**src/rtl/rv_pkg.sv**
```systemverilog
// Shared RV32I decode-stage definitions: opcodes, bubble encoding, sequencer states, J-immediate.
package rv_pkg;

  localparam logic [6:0] OPC_LOAD   = 7'b0000011;
  localparam logic [6:0] OPC_STORE  = 7'b0100011;
  localparam logic [6:0] OPC_OPIMM  = 7'b0010011;
  localparam logic [6:0] OPC_OP     = 7'b0110011;
  localparam logic [6:0] OPC_BRANCH = 7'b1100011;
  localparam logic [6:0] OPC_JAL    = 7'b1101111;
  localparam logic [6:0] OPC_JALR   = 7'b1100111;

  localparam logic [31:0] NOP_INSTR = 32'h00000013;

  typedef enum logic [1:0] {
    ST_RUN,
    ST_LU_STALL,
    ST_FLUSH
  } issue_state_e;

  // Sign-extended J-type immediate of a JAL instruction.
  function automatic logic [31:0] j_imm(input logic [31:0] instr);
    return {{11{instr[31]}}, instr[31], instr[19:12], instr[20], instr[30:21], 1'b0};
  endfunction

endpackage

```
**src/rtl/hazard_unit.sv**
```systemverilog
// Load-use hazard detect: the instruction in ID reads a register that the load in EX writes.
module hazard_unit
  import rv_pkg::*;
(
  input  logic       id_valid,
  input  logic [6:0] opcode,
  input  logic [4:0] rs1,
  input  logic [4:0] rs2,
  input  logic       ex_is_load,
  input  logic [4:0] ex_rd,
  output logic       lu_hazard
);

  logic use_rs1;
  logic use_rs2;

  // Decode which source fields the opcode actually reads, then compare against the load target.
  always_comb begin
    use_rs1 = 1'b0;
    use_rs2 = 1'b0;
    case (opcode)
      OPC_LOAD, OPC_OPIMM, OPC_JALR: use_rs1 = 1'b1;
      OPC_STORE, OPC_OP, OPC_BRANCH: begin
        use_rs1 = 1'b1;
        use_rs2 = 1'b1;
      end
      default: ;
    endcase
    lu_hazard = id_valid & ex_is_load & (ex_rd != '0) &
                ((use_rs1 & (rs1 == ex_rd)) | (use_rs2 & (rs2 == ex_rd)));
  end

endmodule

```
**src/rtl/issue_ctrl.sv**
```systemverilog
// Decode-stage sequencer: owns IF/ID, resolves load-use stalls and JAL/EX redirects, counts events.
module issue_ctrl
  import rv_pkg::*;
#(
  parameter int unsigned FLUSH_CYCLES = 1,
  parameter int unsigned CNT_W        = 16,
  parameter logic [31:0] NOP_INSTR    = rv_pkg::NOP_INSTR
) (
  input  logic             clk_i,
  input  logic             rst_i,
  input  logic             if_valid_i,
  input  logic [31:0]      if_instr_i,
  input  logic [31:0]      if_pc_i,
  output logic             if_ready_o,
  output logic             id_valid_o,
  output logic [31:0]      id_instr_o,
  output logic [31:0]      id_pc_o,
  output logic             id_bubble_o,
  input  logic             ex_is_load_i,
  input  logic [4:0]       ex_rd_i,
  input  logic             ex_redirect_i,
  input  logic [31:0]      ex_target_i,
  output logic             pc_stall_o,
  output logic             pc_redirect_o,
  output logic [31:0]      pc_target_o,
  output logic [CNT_W-1:0] stall_cnt_o,
  output logic [CNT_W-1:0] flush_cnt_o
);

  localparam logic [2:0]   FLUSH_INIT = 3'(FLUSH_CYCLES);
  localparam issue_state_e REDIR_NEXT = (FLUSH_CYCLES == 0) ? ST_RUN : ST_FLUSH;

  issue_state_e     state_q, state_d;
  logic [2:0]       fcnt_q, fcnt_d;
  logic             id_valid_q;
  logic [31:0]      id_instr_q;
  logic [31:0]      id_pc_q;
  logic [CNT_W-1:0] stall_cnt_q;
  logic [CNT_W-1:0] flush_cnt_q;

  logic             lu_hazard;
  logic             ld_bubble;
  logic             ld_fetch;
  logic             stall_inc;
  logic             flush_inc;

  hazard_unit u_hazard (
    .id_valid   (id_valid_q),
    .opcode     (id_instr_q[6:0]),
    .rs1        (id_instr_q[19:15]),
    .rs2        (id_instr_q[24:20]),
    .ex_is_load (ex_is_load_i),
    .ex_rd      (ex_rd_i),
    .lu_hazard  (lu_hazard)
  );

  // Event priority and next-state: EX redirect > load-use > JAL in ID > flush drain > advance.
  always_comb begin
    state_d       = state_q;
    fcnt_d        = fcnt_q;
    if_ready_o    = 1'b1;
    pc_stall_o    = 1'b0;
    pc_redirect_o = 1'b0;
    pc_target_o   = '0;
    id_bubble_o   = 1'b0;
    ld_bubble     = 1'b0;
    ld_fetch      = 1'b0;
    stall_inc     = 1'b0;
    flush_inc     = 1'b0;
    if (ex_redirect_i) begin
      pc_redirect_o = 1'b1;
      pc_target_o   = ex_target_i;
      id_bubble_o   = 1'b1;
      ld_bubble     = 1'b1;
      flush_inc     = 1'b1;
      fcnt_d        = FLUSH_INIT;
      state_d       = REDIR_NEXT;
    end else if ((state_q == ST_RUN) && lu_hazard) begin
      if_ready_o    = 1'b0;
      pc_stall_o    = 1'b1;
      id_bubble_o   = 1'b1;
      stall_inc     = 1'b1;
      state_d       = ST_LU_STALL;
    end else if ((state_q == ST_RUN) && id_valid_q && (id_instr_q[6:0] == OPC_JAL)) begin
      pc_redirect_o = 1'b1;
      pc_target_o   = id_pc_q + j_imm(id_instr_q);
      ld_bubble     = 1'b1;
      flush_inc     = 1'b1;
      fcnt_d        = FLUSH_INIT;
      state_d       = REDIR_NEXT;
    end else if (state_q == ST_FLUSH) begin
      ld_bubble     = 1'b1;
      fcnt_d        = fcnt_q - 3'd1;
      if (fcnt_q <= 3'd1) state_d = ST_RUN;
    end else begin
      ld_fetch      = 1'b1;
      state_d       = ST_RUN;
    end
  end

  // Sequencer state and flush down-counter.
  always_ff @(posedge clk_i) begin
    if (rst_i) begin
      state_q <= ST_RUN;
      fcnt_q  <= '0;
    end else begin
      state_q <= state_d;
      fcnt_q  <= fcnt_d;
    end
  end

  // IF/ID register: bubble on redirect/flush, load fetch on advance, otherwise hold.
  always_ff @(posedge clk_i) begin
    if (rst_i) begin
      id_valid_q <= 1'b0;
      id_instr_q <= NOP_INSTR;
      id_pc_q    <= '0;
    end else if (ld_bubble) begin
      id_valid_q <= 1'b0;
      id_instr_q <= NOP_INSTR;
      id_pc_q    <= '0;
    end else if (ld_fetch) begin
      id_valid_q <= if_valid_i;
      id_instr_q <= if_valid_i ? if_instr_i : NOP_INSTR;
      id_pc_q    <= if_pc_i;
    end
  end

  // Saturating event counters.
  always_ff @(posedge clk_i) begin
    if (rst_i) begin
      stall_cnt_q <= '0;
      flush_cnt_q <= '0;
    end else begin
      if (stall_inc && (stall_cnt_q != '1)) stall_cnt_q <= stall_cnt_q + CNT_W'(1);
      if (flush_inc && (flush_cnt_q != '1)) flush_cnt_q <= flush_cnt_q + CNT_W'(1);
    end
  end

  assign id_valid_o  = id_valid_q;
  assign id_instr_o  = id_instr_q;
  assign id_pc_o     = id_pc_q;
  assign stall_cnt_o = stall_cnt_q;
  assign flush_cnt_o = flush_cnt_q;

endmodule

```
**config.mk**
```make
export PLATFORM = ihp-sg13g2
export DESIGN_NAME = issue_ctrl
export DESIGN_NICKNAME = d
export VERILOG_FILES = /design/src/rtl/rv_pkg.sv /design/src/rtl/hazard_unit.sv /design/src/rtl/issue_ctrl.sv
export SDC_FILE = /design/constraint.sdc
export NUM_CORES = 1
export LEC_CHECK = 0
export ABC_AREA = 1
export BUFFER_PORTS_ARGS = -buffer_cell sg13g2_buf_2
export CAP_MARGIN = 20
export CORE_UTILIZATION = 45
export CTS_BUF_LIST = sg13g2_buf_8
export DETAILED_ROUTE_END_ITERATION = 8
export PLACE_DENSITY = 0.83
export SETUP_SLACK_MARGIN = 0.3
export SYNTH_ARGS = -nofsm -noshare
export SYNTH_HDL_FRONTEND = slang
export SYNTH_SLANG_ARGS = --single-unit
```
**constraint.sdc**
```tcl
create_clock -name clk_i -period 6.7 [get_ports clk_i]
set_input_delay 0 -clock clk_i [delete_from_list [all_inputs] [get_ports clk_i]]
set_output_delay 0 -clock clk_i [all_outputs]
set_load 0.1 [all_outputs]
```
# After elaboration in Yosys (flattened, before gate mapping)
# Cells that the tools add are included.
dict set report totals {
  ff_bits 102
  wordCells 82
  out_inout_bits 133
}
dict set report op_classes {
  bitwise 7
  n_lt_le_gt_ge 1
  reduce_logical 15
  mux 31
  n_eq_ne 15
  addsub 4
}
# operator n
set ops {}
lappend ops {{32-bit two-way mux} 4}
lappend ops {{16-bit by 1-bit adder with 16-bit output, second input constant} 2}
lappend ops {{32-bit adder} 1}
lappend ops {{16-bit != test, second input constant} 2}
lappend ops {{7-bit equality test, second input constant} 3}
lappend ops {{1-bit two-way mux} 20}
lappend ops {{7-bit by 6-bit equality test with 1-bit output, second input constant} 2}
lappend ops {{5-bit equality test} 2}
lappend ops {{2-bit two-way mux} 5}
lappend ops {{7-bit by 2-bit equality test with 1-bit output, second input constant} 1}
lappend ops {{7-bit by 5-bit equality test with 1-bit output, second input constant} 1}
lappend ops {{3-bit two-way mux} 2}
lappend ops {{6-bit OR reduction} 1}
lappend ops {{1-bit AND} 5}
lappend ops {{1-bit logical AND} 5}
lappend ops {{5-bit by 4-bit != test with 1-bit output, second input constant} 1}
lappend ops {{5-bit nonzero test} 1}
lappend ops {{4-bit by 3-bit != test with 1-bit output, second input constant} 1}
lappend ops {{2-bit AND reduction} 2}
lappend ops {{2-bit OR reduction} 2}
lappend ops {{3-bit by 1-bit <= comparator with 1-bit output, second input constant} 1}
lappend ops {{3-bit nonzero test} 1}
lappend ops {{3-bit OR reduction} 1}
lappend ops {{3-bit by 1-bit subtractor with 3-bit output, second input constant} 1}
lappend ops {{other kinds (6)} 6}

# Longest topological paths before layout
# Gate-level depths: netlist of run 1.
dict set report logic_depth {
  ltp_word 10
  mapped_depth 30
  mapped_depth_nobuf 30
}

# By module
# A second synthesis of run 1 with hierarchy kept.
dict set report hier_totals {
  cells_unflattened 839
  hier_area_um2 11273.6
}
# module seq_area_each_um2 area_each_um2 cells_each n_inst
set by_module_without_submodules {}
lappend by_module_without_submodules {issue_ctrl 4996.9 10883.5 800 1}
lappend by_module_without_submodules {hazard_unit 0.0 390.1 39 1}

# Worst setup path before layout of run 1
# OpenSTA, ideal clock, no wires.
dict set report synth_timing {
  kind {reg2reg}
  startpoint {register id_instr_q[1] (netlist: id_instr_o[1])}
  endpoint {register stall_cnt_q[11] (netlist: stall_cnt_o[11])}
  required_time_ns 6.569
  arrival_time_ns 3.612
  synth_period_minus_slack_ns 3.743
  path_slack_ns 2.957
  stages_incl_launch_ff 21
  path_cell_list {dfrbpq_1 -> nand2_1 -> inv_1 -> nand4_1 -> nor3_1 -> nand4_1 -> o21ai_1 -> nand2_1 -> buf_1 -> nor2_1 -> inv_1 -> o21ai_1 -> nand3_1 -> nor2_1 -> nand2_1 -> nor2b_1 -> and4_1 -> nand2_1 -> inv_1 -> nor2_1 -> nor3_1}
}
dict set report synth_between {
  elab_chain_cells 10
  elab_cells_between_ends 18
}
# item line
set synth_rtl {}
lappend synth_rtl {{from (decl)} issue_ctrl.sv:36} ;# logic [31:0] id_instr_q;
lappend synth_rtl {{from (signal assigned)} issue_ctrl.sv:124} ;# id_instr_q <= if_valid_i ? if_instr_i : NOP_INSTR;
lappend synth_rtl {{7-bit by 2-bit equality test with 1-bit output (tied with other cells)} hazard_unit.sv:21} ;# case (opcode)
lappend synth_rtl {{6-bit OR reduction (no line) / 3-bit OR reduction (equally long branches)} -}
lappend synth_rtl {{1-bit two-way mux} hazard_unit.sv:21}
lappend synth_rtl {{1-bit AND} hazard_unit.sv:30} ;# ((use_rs1 & (rs1 == ex_rd)) | (use_rs2 & (rs2 == ex_rd)));
lappend synth_rtl {{1-bit OR *} hazard_unit.sv:30}
lappend synth_rtl {{1-bit AND *} hazard_unit.sv:29} ;# lu_hazard = id_valid & ex_is_load & (ex_rd != '0) &
lappend synth_rtl {{1-bit logical AND *} issue_ctrl.sv:78} ;# end else if ((state_q == ST_RUN) && lu_hazard) begin
lappend synth_rtl {{1-bit two-way mux * (2 in a row)} -}
lappend synth_rtl {{net pc_stall_o} issue_ctrl.sv:23} ;# output logic pc_stall_o,
lappend synth_rtl {{1-bit logical AND *} issue_ctrl.sv:135} ;# if (stall_inc && (stall_cnt_q != '1)) stall_cnt_q <= stall_cnt_q + CNT_W'(1);
lappend synth_rtl {{to (signal assigned)} issue_ctrl.sv:135}
lappend synth_rtl {{to (decl)} issue_ctrl.sv:38} ;# logic [CNT_W-1:0] stall_cnt_q;
# Mark *: on every way through the listed nets, which the timed path passes. The rest lies on a longest branch.
# A chain may end at the register's enable or synchronous reset.

# Worst setup path after layout of run 1
dict set report layout_timing {
  startpoint {register id_instr_q[21] (netlist: id_instr_o[21])}
  endpoint {output port pc_target_o[31]}
}
dict set report layout_between {
  elab_chain_cells 7
  elab_cells_between_ends 9
}
# item line
set layout_rtl {}
lappend layout_rtl {{branches (longest 5 deep; another with 32-bit adder)} -}
lappend layout_rtl {{32-bit two-way mux *} issue_ctrl.sv:78}
lappend layout_rtl {{32-bit two-way mux *} issue_ctrl.sv:70} ;# if (ex_redirect_i) begin
lappend layout_rtl {{to (decl)} issue_ctrl.sv:25} ;# output logic [31:0] pc_target_o,
# Mark *: on every way between the ends.

==> impl_metrics.json, run 1 <==
{
  "holdPathStages": 3,
  "drtIter0Drc": 452,
  "post-route-min-period_ns": 3.17,
  "avgSynthCellArea_um2": 13.4,
  "clock_skew_ns": 0.00776,
  "ys_warn_count": 1,
  "grt_pass1_wl_mm": 45.8,
  "synth_seq_cells": 102,
  "fin_crit_sh": 0.473,
  "timing.rr.end": "stall_cnt_o[11]",
  "ctsHoldBuffers": 65,
  "dpl.cell_count": 1189,
  "cts_made_buffers": 17,
  "wl_per_cell_um": 23.9,
  "use_metal3": 0.163,
  "ff2ff_path_depth": 19,
  "worstPathArrival_ns": 3.17,
  "critPathMaxStageDelay_ns": 0.25,
  "setup-tns-final_ns": 0,
  "cts_resized": 0,
  "antenna_found_initial": 0,
  "grtUsagemetal2": 0.271,
  "grt_remaining_overflow": 0,
  "drive_above_1_share": 0.224,
  "required_ns": 6.70,
  "max_freq_ghz": 0.316,
  "cts_tree": "built",
  "ff2ff_setup_slack_ns": 4.04,
  "via_per_inst": 5.40,
  "drv_fanout": 1,
  "dp_hpwl_mm": 24.4,
  "clock_sinks": 102,
  "syn_inst": 841,
  "taps": 0,
  "rsz0062_at_grt": "false",
  "crit_type": "flop to output pin",
  "worst_setup_path_end_kind": "output pin",
  "postCtsSetupBuffers": 0,
  "grt_pass1_vias": 6825,
  "syn_to_final_growth_pct": 39.3,
  "crit_path_max_fanout": 5,
  "setup_viol": 0,
  "r2r_start": "id_instr_o[20]",
  "cts.path.max_buffers": 2,
  "use_metal4": 0.00647,
  "core_area_mm2": 0.0244,
  "min_from": "if_valid_i",
  "leakage_uw": 0.640,
  "clkLatencyLatePin_ns": 0.23,
  "top_usage_layer": "Metal2",
  "yosysUniqueCellTypes": 29,
  "diodes": 0,
  "yosysSeqAreaShare": 0.445,
  "fin_nets": 1379,
  "crit_slowest_cell": "dfrbpq_1",
  "start_util": 0.461,
  "netlist_area_mm2": 0.0112,
  "firstDrtPassIters": 5,
  "postRouteAntennaNets": 0,
  "min_path_type": "primary input to flop",
  "cp_top_family": "simple AND/OR/NAND/NOR gates",
  "vias": 6916,
  "crit_path_start_kind": "flop",
  "critPathBufInv": 1,
  "grt_util_all_layers": 0.107,
  "timing.max_cap.violations": 0,
  "max-slew-margin-rel": 0.847,
  "fp.dieW_um": 193,
  "path_clk_slew_ns": 0.03,
  "htreeDepth": 4,
  "rows": 41,
  "slew_viol_final": 0,
  "ios": 239,
  "routed_wl_mm": 30.6,
  "status": "finished, violations left",
  "fp.dieH_um": 193,
  "cellPowerDensity_mw_per_mm2": 89.8,
  "routabilityCongestion": 0.531,
  "internal-power_uw": 1100,
  "hold_viol_final": 0,
  "p_seq_frac": 0.603,
  "fin_cells": 1281,
  "drc": 0,
  "whs_endpoint": "id_valid_o",
  "p_sw_uw": 309,
  "layout_commonest_cell": "buf_2",
  "final_cell_mix": "buf_2 (238), inv_1 (128), nor2_1 (109)",
  "combPwrFrac": 0.154,
  "port_buffers": 238,
  "ir_worst_vdd_mv": 2.13,
  "violations": "max-fanout violations",
  "worst_pin_slew_ns": 0.385,
  "root_buffer": "buf_8",
  "grt_start_max_net_pins": 17,
  "clkPwrFrac": 0.243,
  "p_sw_frac": 0.220,
  "die-area_mm2": 0.0373
}
-- power by group through the flow --
stage	sequential [uW]	combinational (uW)	clock (uW)
2_1_floorplan	898	89.1	0
3_3_place_gp	855	187	0
3_5_place_dp	856	189	0
4_1_cts	848	213	348
5_1_grt	848	229	370
6_report	848	216	342
-- per-stage QoR --
step	power [uW]	utilization	area (um2)	hold WS, ns	worst slack (ns)
detailed placement	1040	0.580	14100	0.167	3.80
global placement	1040	0.580	14100	0.167	3.95
floorplan	987	-	12000	0.0993	2.96
finish	1410	0.642	15700	0.0457	3.53
global route	1450	0.642	15700	0.0368	3.19
CTS	1410	0.642	15700	0.0280	3.53
-- worst max path at each step --
stage	start	end	depth (start not counted)
2_1_floorplan	id_instr_o[1]	stall_cnt_o[11]	20
5_1_grt	id_instr_o[21]	pc_target_o[31]	27
6_report	id_instr_o[21]	pc_target_o[31]	27
3_5_place_dp	id_instr_o[21]	pc_target_o[31]	27
3_3_place_gp	id_instr_o[21]	pc_target_o[31]	27
4_1_cts	id_instr_o[21]	pc_target_o[31]	27
-- area by class of cell --
class                   count  area (um2)
clock buffers              17         401
fillers                  1285        8740
multi-input cells         588        5310
inverters                 119         650
flip-flops and latches    102        5000
tie cells                 102         740
clock inverters            10        54.4
repair buffers            343        3510
-- worst min-delay path, delay by kind of cell --
family,cells,cell delay (ns)
buf+inv,1,0.06
simple gates,1,0.09
compound gates,1,0.09
-- synth_stat cells, drive strengths merged --
cell type / n / area, um2
nand2: 132 / 1050
nand3: 29 / 263
and4: 1 / 14.5
dfrbpq: 102 / 5000
a21o: 8 / 102
nand4: 10 / 109
a22oi: 29 / 315
inv: 119 / 650
a21oi: 67 / 613
nor3: 34 / 308
buf: 31 / 281
xnor2: 11 / 160
and2: 2 / 18.1
a221oi: 3 / 43.5
nor2: 110 / 802
nor4: 1 / 10.9
nor2b: 23 / 209
xor2: 19 / 276
and3: 1 / 12.7
tiehi: 1 / 7.26
nand2b: 12 / 125
o21ai: 96 / 871
-- kinds of logic after synthesis --
family	count (synthesis)	share of synthesized area
DFF	102	0.445
xor gates and xnor gates	30	0.0387
and+or+nand+nor	355	0.260
other	1	0.000646
buffers and inverters	150	0.0828
AOI/OAI and AO/OA	203	0.173
-- flip-flops by register name, summed over array words and instances (netlist names) --
name         count
id_pc_o         32
fcnt_q           3
state_q          2
flush_cnt_o     16
stall_cnt_o     16
id_valid_o       1
id_instr_o      32
-- metal layers --
| layer | routed length [um] | share of wire |
|---|---|---|
| Metal2 | 15800 | 0.52 |
| Metal3 | 13000 | 0.43 |
| Metal4 | 1700 | 0.055 |
| Metal5 | 13 | 0.00042 |
(Power assumes the default switching activity.)
==> inputs of run 2 (changes only) <==
Clock period 6.7 ns to 3.1 ns, I/O delays scaled along.
==> run 2 against run 1 <==
Effect of this change: the flow finishes with violations (max-fanout violations, negative setup slack); total power increased by 120%; sequential power increased by 120%; clock skew decreased by 0.0011 ns; critical path depth is 10 higher; register-to-register slack got worse by 3.6 ns; sequential share of layout area fell by 2.6 points; utilization increased by 5.9 points; critical endpoint is now pc_target_o[7]; largest power group unchanged; highest routed layer unchanged.
==> impl_metrics.json, run 2 (synthesis results as in run 1) <==
{
  "min_path_type": "primary input to flop",
  "routed_wl_mm": 38.1,
  "cts_tree": "built",
  "worst_setup_path_end_kind": "output pin",
  "drv_fanout": 1,
  "slew_viol_final": 0,
  "syn_to_final_growth_pct": 52.0,
  "worstPathArrival_ns": 3.39,
  "rsz0062_at_grt": "true",
  "diodes": 0,
  "max-slew-margin-rel": 0.833,
  "antenna_found_initial": 0,
  "grt_util_all_layers": 0.126,
  "rows": 41,
  "layout_commonest_cell": "buf_2",
  "wl_per_cell_um": 26.7,
  "pre_cts_slack_ns": 0.297,
  "drive_above_1_share": 0.235,
  "setup_viol": 12,
  "dp_hpwl_mm": 24.9,
  "p_sw_frac": 0.226,
  "die-area_mm2": 0.0373,
  "port_buffers": 238,
  "p_seq_frac": 0.593,
  "taps": 0,
  "timing.max_cap.violations": 0,
  "via_per_inst": 5.78,
  "seqCellArea_mm2": 0.00502,
  "fin_ws_ns": -0.285,
  "grt_pass1_vias": 7579,
  "ir_worst_vdd_mv": 2.97,
  "post-route-min-period_ns": 3.39,
  "cellPowerDensity_mw_per_mm2": 181,
  "fp.dieH_um": 193,
  "core_area_mm2": 0.0244,
  "grt_pass1_wl_mm": 53.0,
  "vias": 8248,
  "cts_made_buffers": 17,
  "crit_slowest_cell": "o21ai_1",
  "combPwrFrac": 0.163,
  "fillers": 1144,
  "firstDrtPassIters": 5,
  "grt_start_max_net_pins": 17,
  "start_util": 0.461,
  "path_clk_slew_ns": 0.03,
  "clock_skew_ns": 0.00666,
  "critPathMaxStageDelay_ns": 0.21,
  "cts.path.max_buffers": 2,
  "cpMostUsedCell": "buf_1",
  "finalPower_uw": 3090,
  "worst_pin_slew_ns": 0.418,
  "ios": 239,
  "multi_input_area_mm2": 0.00534,
  "max_freq_ghz": 0.295,
  "drtIter0Drc": 881,
  "status": "finished, violations left",
  "leakage_uw": 0.587,
  "clock_sinks": 102,
  "hold_viol_final": 0,
  "crit_path_max_fanout": 4,
  "htreeDepth": 4,
  "fp.dieW_um": 193,
  "crit_type": "flop to output pin",
  "clkLatencyLatePin_ns": 0.23,
  "crit_path_start_kind": "flop",
  "fin_nets": 1520,
  "clkPwrFrac": 0.244,
  "internal-power_uw": 2390,
  "routabilityCongestion": 0.528,
  "postRouteAntennaNets": 0,
  "root_buffer": "buf_8",
  "fin_crit_sh": 1.09,
  "p_sw_uw": 699,
  "final_cell_mix": "buf_2 (247), buf_1 (153), inv_1 (132)",
  "violations": "max-fanout violations, negative setup slack",
  "drc": 0,
  "grt_remaining_overflow": 0,
  "required_ns": 3.10
}
## run 2: routing by layer
metal   wire (um)  vias up  track usage  share of wire
Metal5        139        -            0         0.0036
Metal2      18400     3675        0.316           0.48
Metal4       5090       34       0.0284           0.13
Metal3      14500      652        0.177           0.38
Metal1          -     3887            -              -
## run 2: layout make-up
| cell class | instances | area share |
|---|---|---|
| clock inverter | 15 | 0.00478 |
| sequential | 102 | 0.294 |
| inverter | 119 | 0.0383 |
| clock buffer | 17 | 0.0235 |
| tie | 102 | 0.0433 |
| timing repair buffer | 484 | 0.284 |
| multi-input combinational | 588 | 0.312 |
## run 2: timing repair
item / in CTS / in global routing
hold buffers: 64 / 0
endpoints found under the setup margin: 8 / 22
pin swaps: 9 / 21
gates resized for setup: 12 / 57
hold endpoints to repair: 67 / 0
gates cloned: 0 / 0
setup buffers: 113 / 25
## run 2: metrics by stage
| step | utilization | TNS, ns | instances | area, um2 | hold slack, ns |
|---|---|---|---|---|---|
| floorplan | - | 0 | 942 | 12000 | 0.0993 |
| global placement | 0.582 | 0 | 1193 | 14200 | 0.165 |
| detailed placement | 0.582 | 0 | 1193 | 14200 | 0.166 |
| CTS | 0.682 | 0 | 1402 | 16600 | 0.0108 |
| global route | 0.700 | -3.90 | 1427 | 17100 | 0.0144 |
| finish | 0.700 | -1.62 | 1427 | 17100 | 0.0262 |
## run 2: final timing paths
path	from	end	slack, ns	depth (start not counted)
max	id_instr_o[22]	pc_target_o[7]	-0.29	37
min	ex_redirect_i	state_q[0]	0.03	4
max reg2reg	id_instr_o[0]	id_instr_o[25]	0.45	16
min reg2reg	fcnt_q[1]	fcnt_q[1]	0.31	2
## run 2: power by group through the flow
stage | registers, uW | logic, uW | clock network [uW]
finish | 1830 | 502 | 754
global route | 1840 | 527 | 808
CTS | 1830 | 469 | 761
detailed placement | 1850 | 410 | 0
global placement | 1850 | 406 | 0
floorplan | 1940 | 193 | 0
## run 2: worst max-delay path: cells and delay by family (launching register included)
family | cells | cell delay, ns
buffers and inverters | 28 | 2.08
flip-flops | 1 | 0.20
AND/OR/NAND/NOR | 7 | 0.54
AO/OA/AOI/OAI | 2 | 0.32
==> inputs of run 3 (changes only) <==
Settings changed: ABC_AREA 1 to not set, PLACE_DENSITY 0.83 to 0.81.
==> run 3 against run 2 <==
Effect of this change: the run ends with max-fanout violations unresolved; sequential power barely moved; first-iteration DRC count shrank 55%; clock-buffer cell count unchanged; clock skew is 0.00072 ns lower; combinational power decreased by 2%; global-route usage is 2.2 points lower; cell area decreased by 5.1%; hold slack got worse by 0.015 ns; routed wire length fell by 17%; worst setup slack improved by 0.91 ns; clock power about the same.
==> impl_metrics.json, run 3 <==
{
  "synth_seq_cells": 102,
  "hold_viol_final": 0,
  "netlist_area_mm2": 0.0123,
  "worstPathArrival_ns": 2.47,
  "avgSynthCellArea_um2": 14.3,
  "p_seq_frac": 0.597,
  "drv_fanout": 1,
  "htreeDepth": 4,
  "fin_nets": 1364,
  "synthDominantCellAreaShare": 0.407,
  "setup-tns-final_ns": 0,
  "timing.max_cap.violations": 0,
  "port_buffers": 238,
  "clkPwrFrac": 0.244,
  "clock_skew_ns": 0.00595,
  "fp.dieH_um": 200,
  "root_buffer": "buf_8",
  "crit_type": "flop to output pin",
  "p_sw_frac": 0.228,
  "path_clk_slew_ns": 0.04,
  "crit_path_max_fanout": 8,
  "use_metal3": 0.158,
  "synth_common_cells": "dfrbpq_1 (102), nand2_1 (102), o21ai_1 (97)",
  "firstDrtPassIters": 5,
  "syn_to_final_growth_pct": 32.2,
  "cts_tree": "built",
  "max_freq_ghz": 0.404,
  "routed_wl_mm": 31.7,
  "grt_remaining_overflow": 0,
  "yosysSeqAreaShare": 0.407,
  "drtIter0Drc": 399,
  "rows": 43,
  "die-area_mm2": 0.0400,
  "setup_viol": 0,
  "start_util": 0.458,
  "antenna_found_initial": 0,
  "combPwrFrac": 0.159,
  "grt_util_all_layers": 0.104,
  "grt_pass1_wl_mm": 47.9,
  "final_cell_mix": "buf_2 (238), nand2_1 (102), dfrbpq_1 (102), tiehi (102), o21ai_1 (97)",
  "finalPower_uw": 3090,
  "use_metal4": 0.00520,
  "internal-power_uw": 2380,
  "grt_pass1_vias": 7086,
  "pre_cts_slack_ns": 0.897,
  "status": "finished, violations left",
  "top_usage_layer": "Metal2",
  "yosys-top-cells-area": "dfrbpq_1 (41%), o21ai_1 (7.2%), xnor2_1 (6.5%)",
  "cellPowerDensity_mw_per_mm2": 190,
  "required_ns": 3.10,
  "p_sw_uw": 703,
  "taps": 0,
  "violations": "max-fanout violations",
  "fin_crit_sh": 0.798,
  "via_per_inst": 5.41,
  "post-route-min-period_ns": 2.47,
  "dp_hpwl_mm": 25.0,
  "yosysTopAreaCell": "dfrbpq_1",
  "cts_made_buffers": 17,
  "crit_path_start_kind": "flop",
  "ir_worst_vdd_mv": 3.98,
  "min_path_type": "primary input to flop",
  "clock_sinks": 102,
  "fp.dieW_um": 200,
  "cts.path.max_buffers": 2,
  "drc": 0,
  "slew_viol_final": 0,
  "syn_inst": 857,
  "grtUsagemetal2": 0.262,
  "routabilityCongestion": 0.546,
  "ios": 239,
  "diodes": 0,
  "rsz0062_at_grt": "false",
  "wl_per_cell_um": 25.0,
  "postCtsSetupBuffers": 0,
  "yosysUniqueCellTypes": 35,
  "leakage_uw": 0.748,
  "synth_top_flop_cell": "dfrbpq_1",
  "fin_ws_ns": 0.627,
  "vias": 6849,
  "worst_setup_path_end_kind": "output pin",
  "core_area_mm2": 0.0268,
  "drive_above_1_share": 0.210,
  "layout_commonest_cell": "buf_2",
  "ys_warn_count": 1,
  "worst_pin_slew_ns": 0.481,
  "max-slew-margin-rel": 0.808,
  "postRouteAntennaNets": 0,
  "grt_start_max_net_pins": 17,
  "clkLatencyLatePin_ns": 0.24
}
[run 3: changes by cell type after synthesis, sizes merged, moves of 26 or more]
cell | before | now
nand2 | 132 | 102
nand3 | 29 | 55
xnor2 | 11 | 55
inv | 119 | 56
buf | 31 | 74
nor2 | 110 | 69
[run 3: timing repair]
| action | CTS | global route |
|---|---|---|
| hold buffers | 65 | 0 |
| gates resized for setup | 0 | 0 |
| hold endpoints to repair | 65 | 0 |
[run 3: cells by family (layout without fill, tap and decap cells)]
group,count (synthesis),count (layout),synth area share
AND/OR/NAND/NOR,327,327,0.230
AO/OA/AOI/OAI,204,204,0.157
buffers and inverters,131,439,0.0947
flip-flops,102,102,0.407
XOR/XNOR,88,88,0.104
multiplexers,4,4,0.00592
other,1,102,0.000592
[run 3: routing by layer]
metal	up-vias	share of wire	wire (um)
Metal3	175	0.43	13600
Metal4	0	0.036	1140
Metal1	3635	-	-
Metal5	-	0	0
Metal2	3039	0.54	17000
[run 3: metrics by stage]
| stage | instance area [um2] | hold slack (ns) | utilization | std cells |
|---|---|---|---|---|
| final | 16200 | 0.0116 | 0.606 | 1266 |
| after global routing | 16200 | 0.0134 | 0.606 | 1266 |
| after CTS | 16200 | 0.000164 | 0.606 | 1266 |
| after detailed placement | 14700 | 0.168 | 0.549 | 1174 |
| after global placement | 14700 | 0.164 | 0.549 | 1174 |
| after floorplan | 13000 | 0.0992 | - | 958 |
[run 3: power by group through the flow]
stage               combinational [uW]  clock (uW)  sequential, uW
floorplan                          226           0            1950
global placement                   429           0            1860
detailed placement                 432           0            1860
CTS                                484         769            1840
global route                       520         819            1850
finish                             491         752            1840
[run 3: layout make-up]
type	instances	area (um2)
fill	1473	10500
timing repair buffer	356	3610
clock buffer	17	401
tie	102	740
clock inverter	10	54.4
inverter	56	316
sequential	102	5000
multi-input combinational	623	6100
[run 3: final timing paths]
check                 start              end  slack [ns]  cells past startpoint
max          id_instr_o[20]  pc_target_o[25]        0.63                     13
min              if_valid_i   id_instr_o[10]        0.01                      3
max reg2reg  id_instr_o[20]   id_instr_o[18]        0.78                     12
min reg2reg  id_instr_o[10]   id_instr_o[10]        0.30                      2
[run 3: critical path: stages, from the launching register on]
cell and delay, ns:
dfrbpq_1 0.29, a22oi_1 0.12, o21ai_1 0.16, a221oi_1 0.14, a21o_1 0.15, or4_1 0.23, nor2_1 0.11, a21o_1 0.19
buf_1 0.17, o21ai_1 0.10, a221oi_1 0.14, o21ai_1 0.09, o21ai_1 0.11, buf_2 0.24
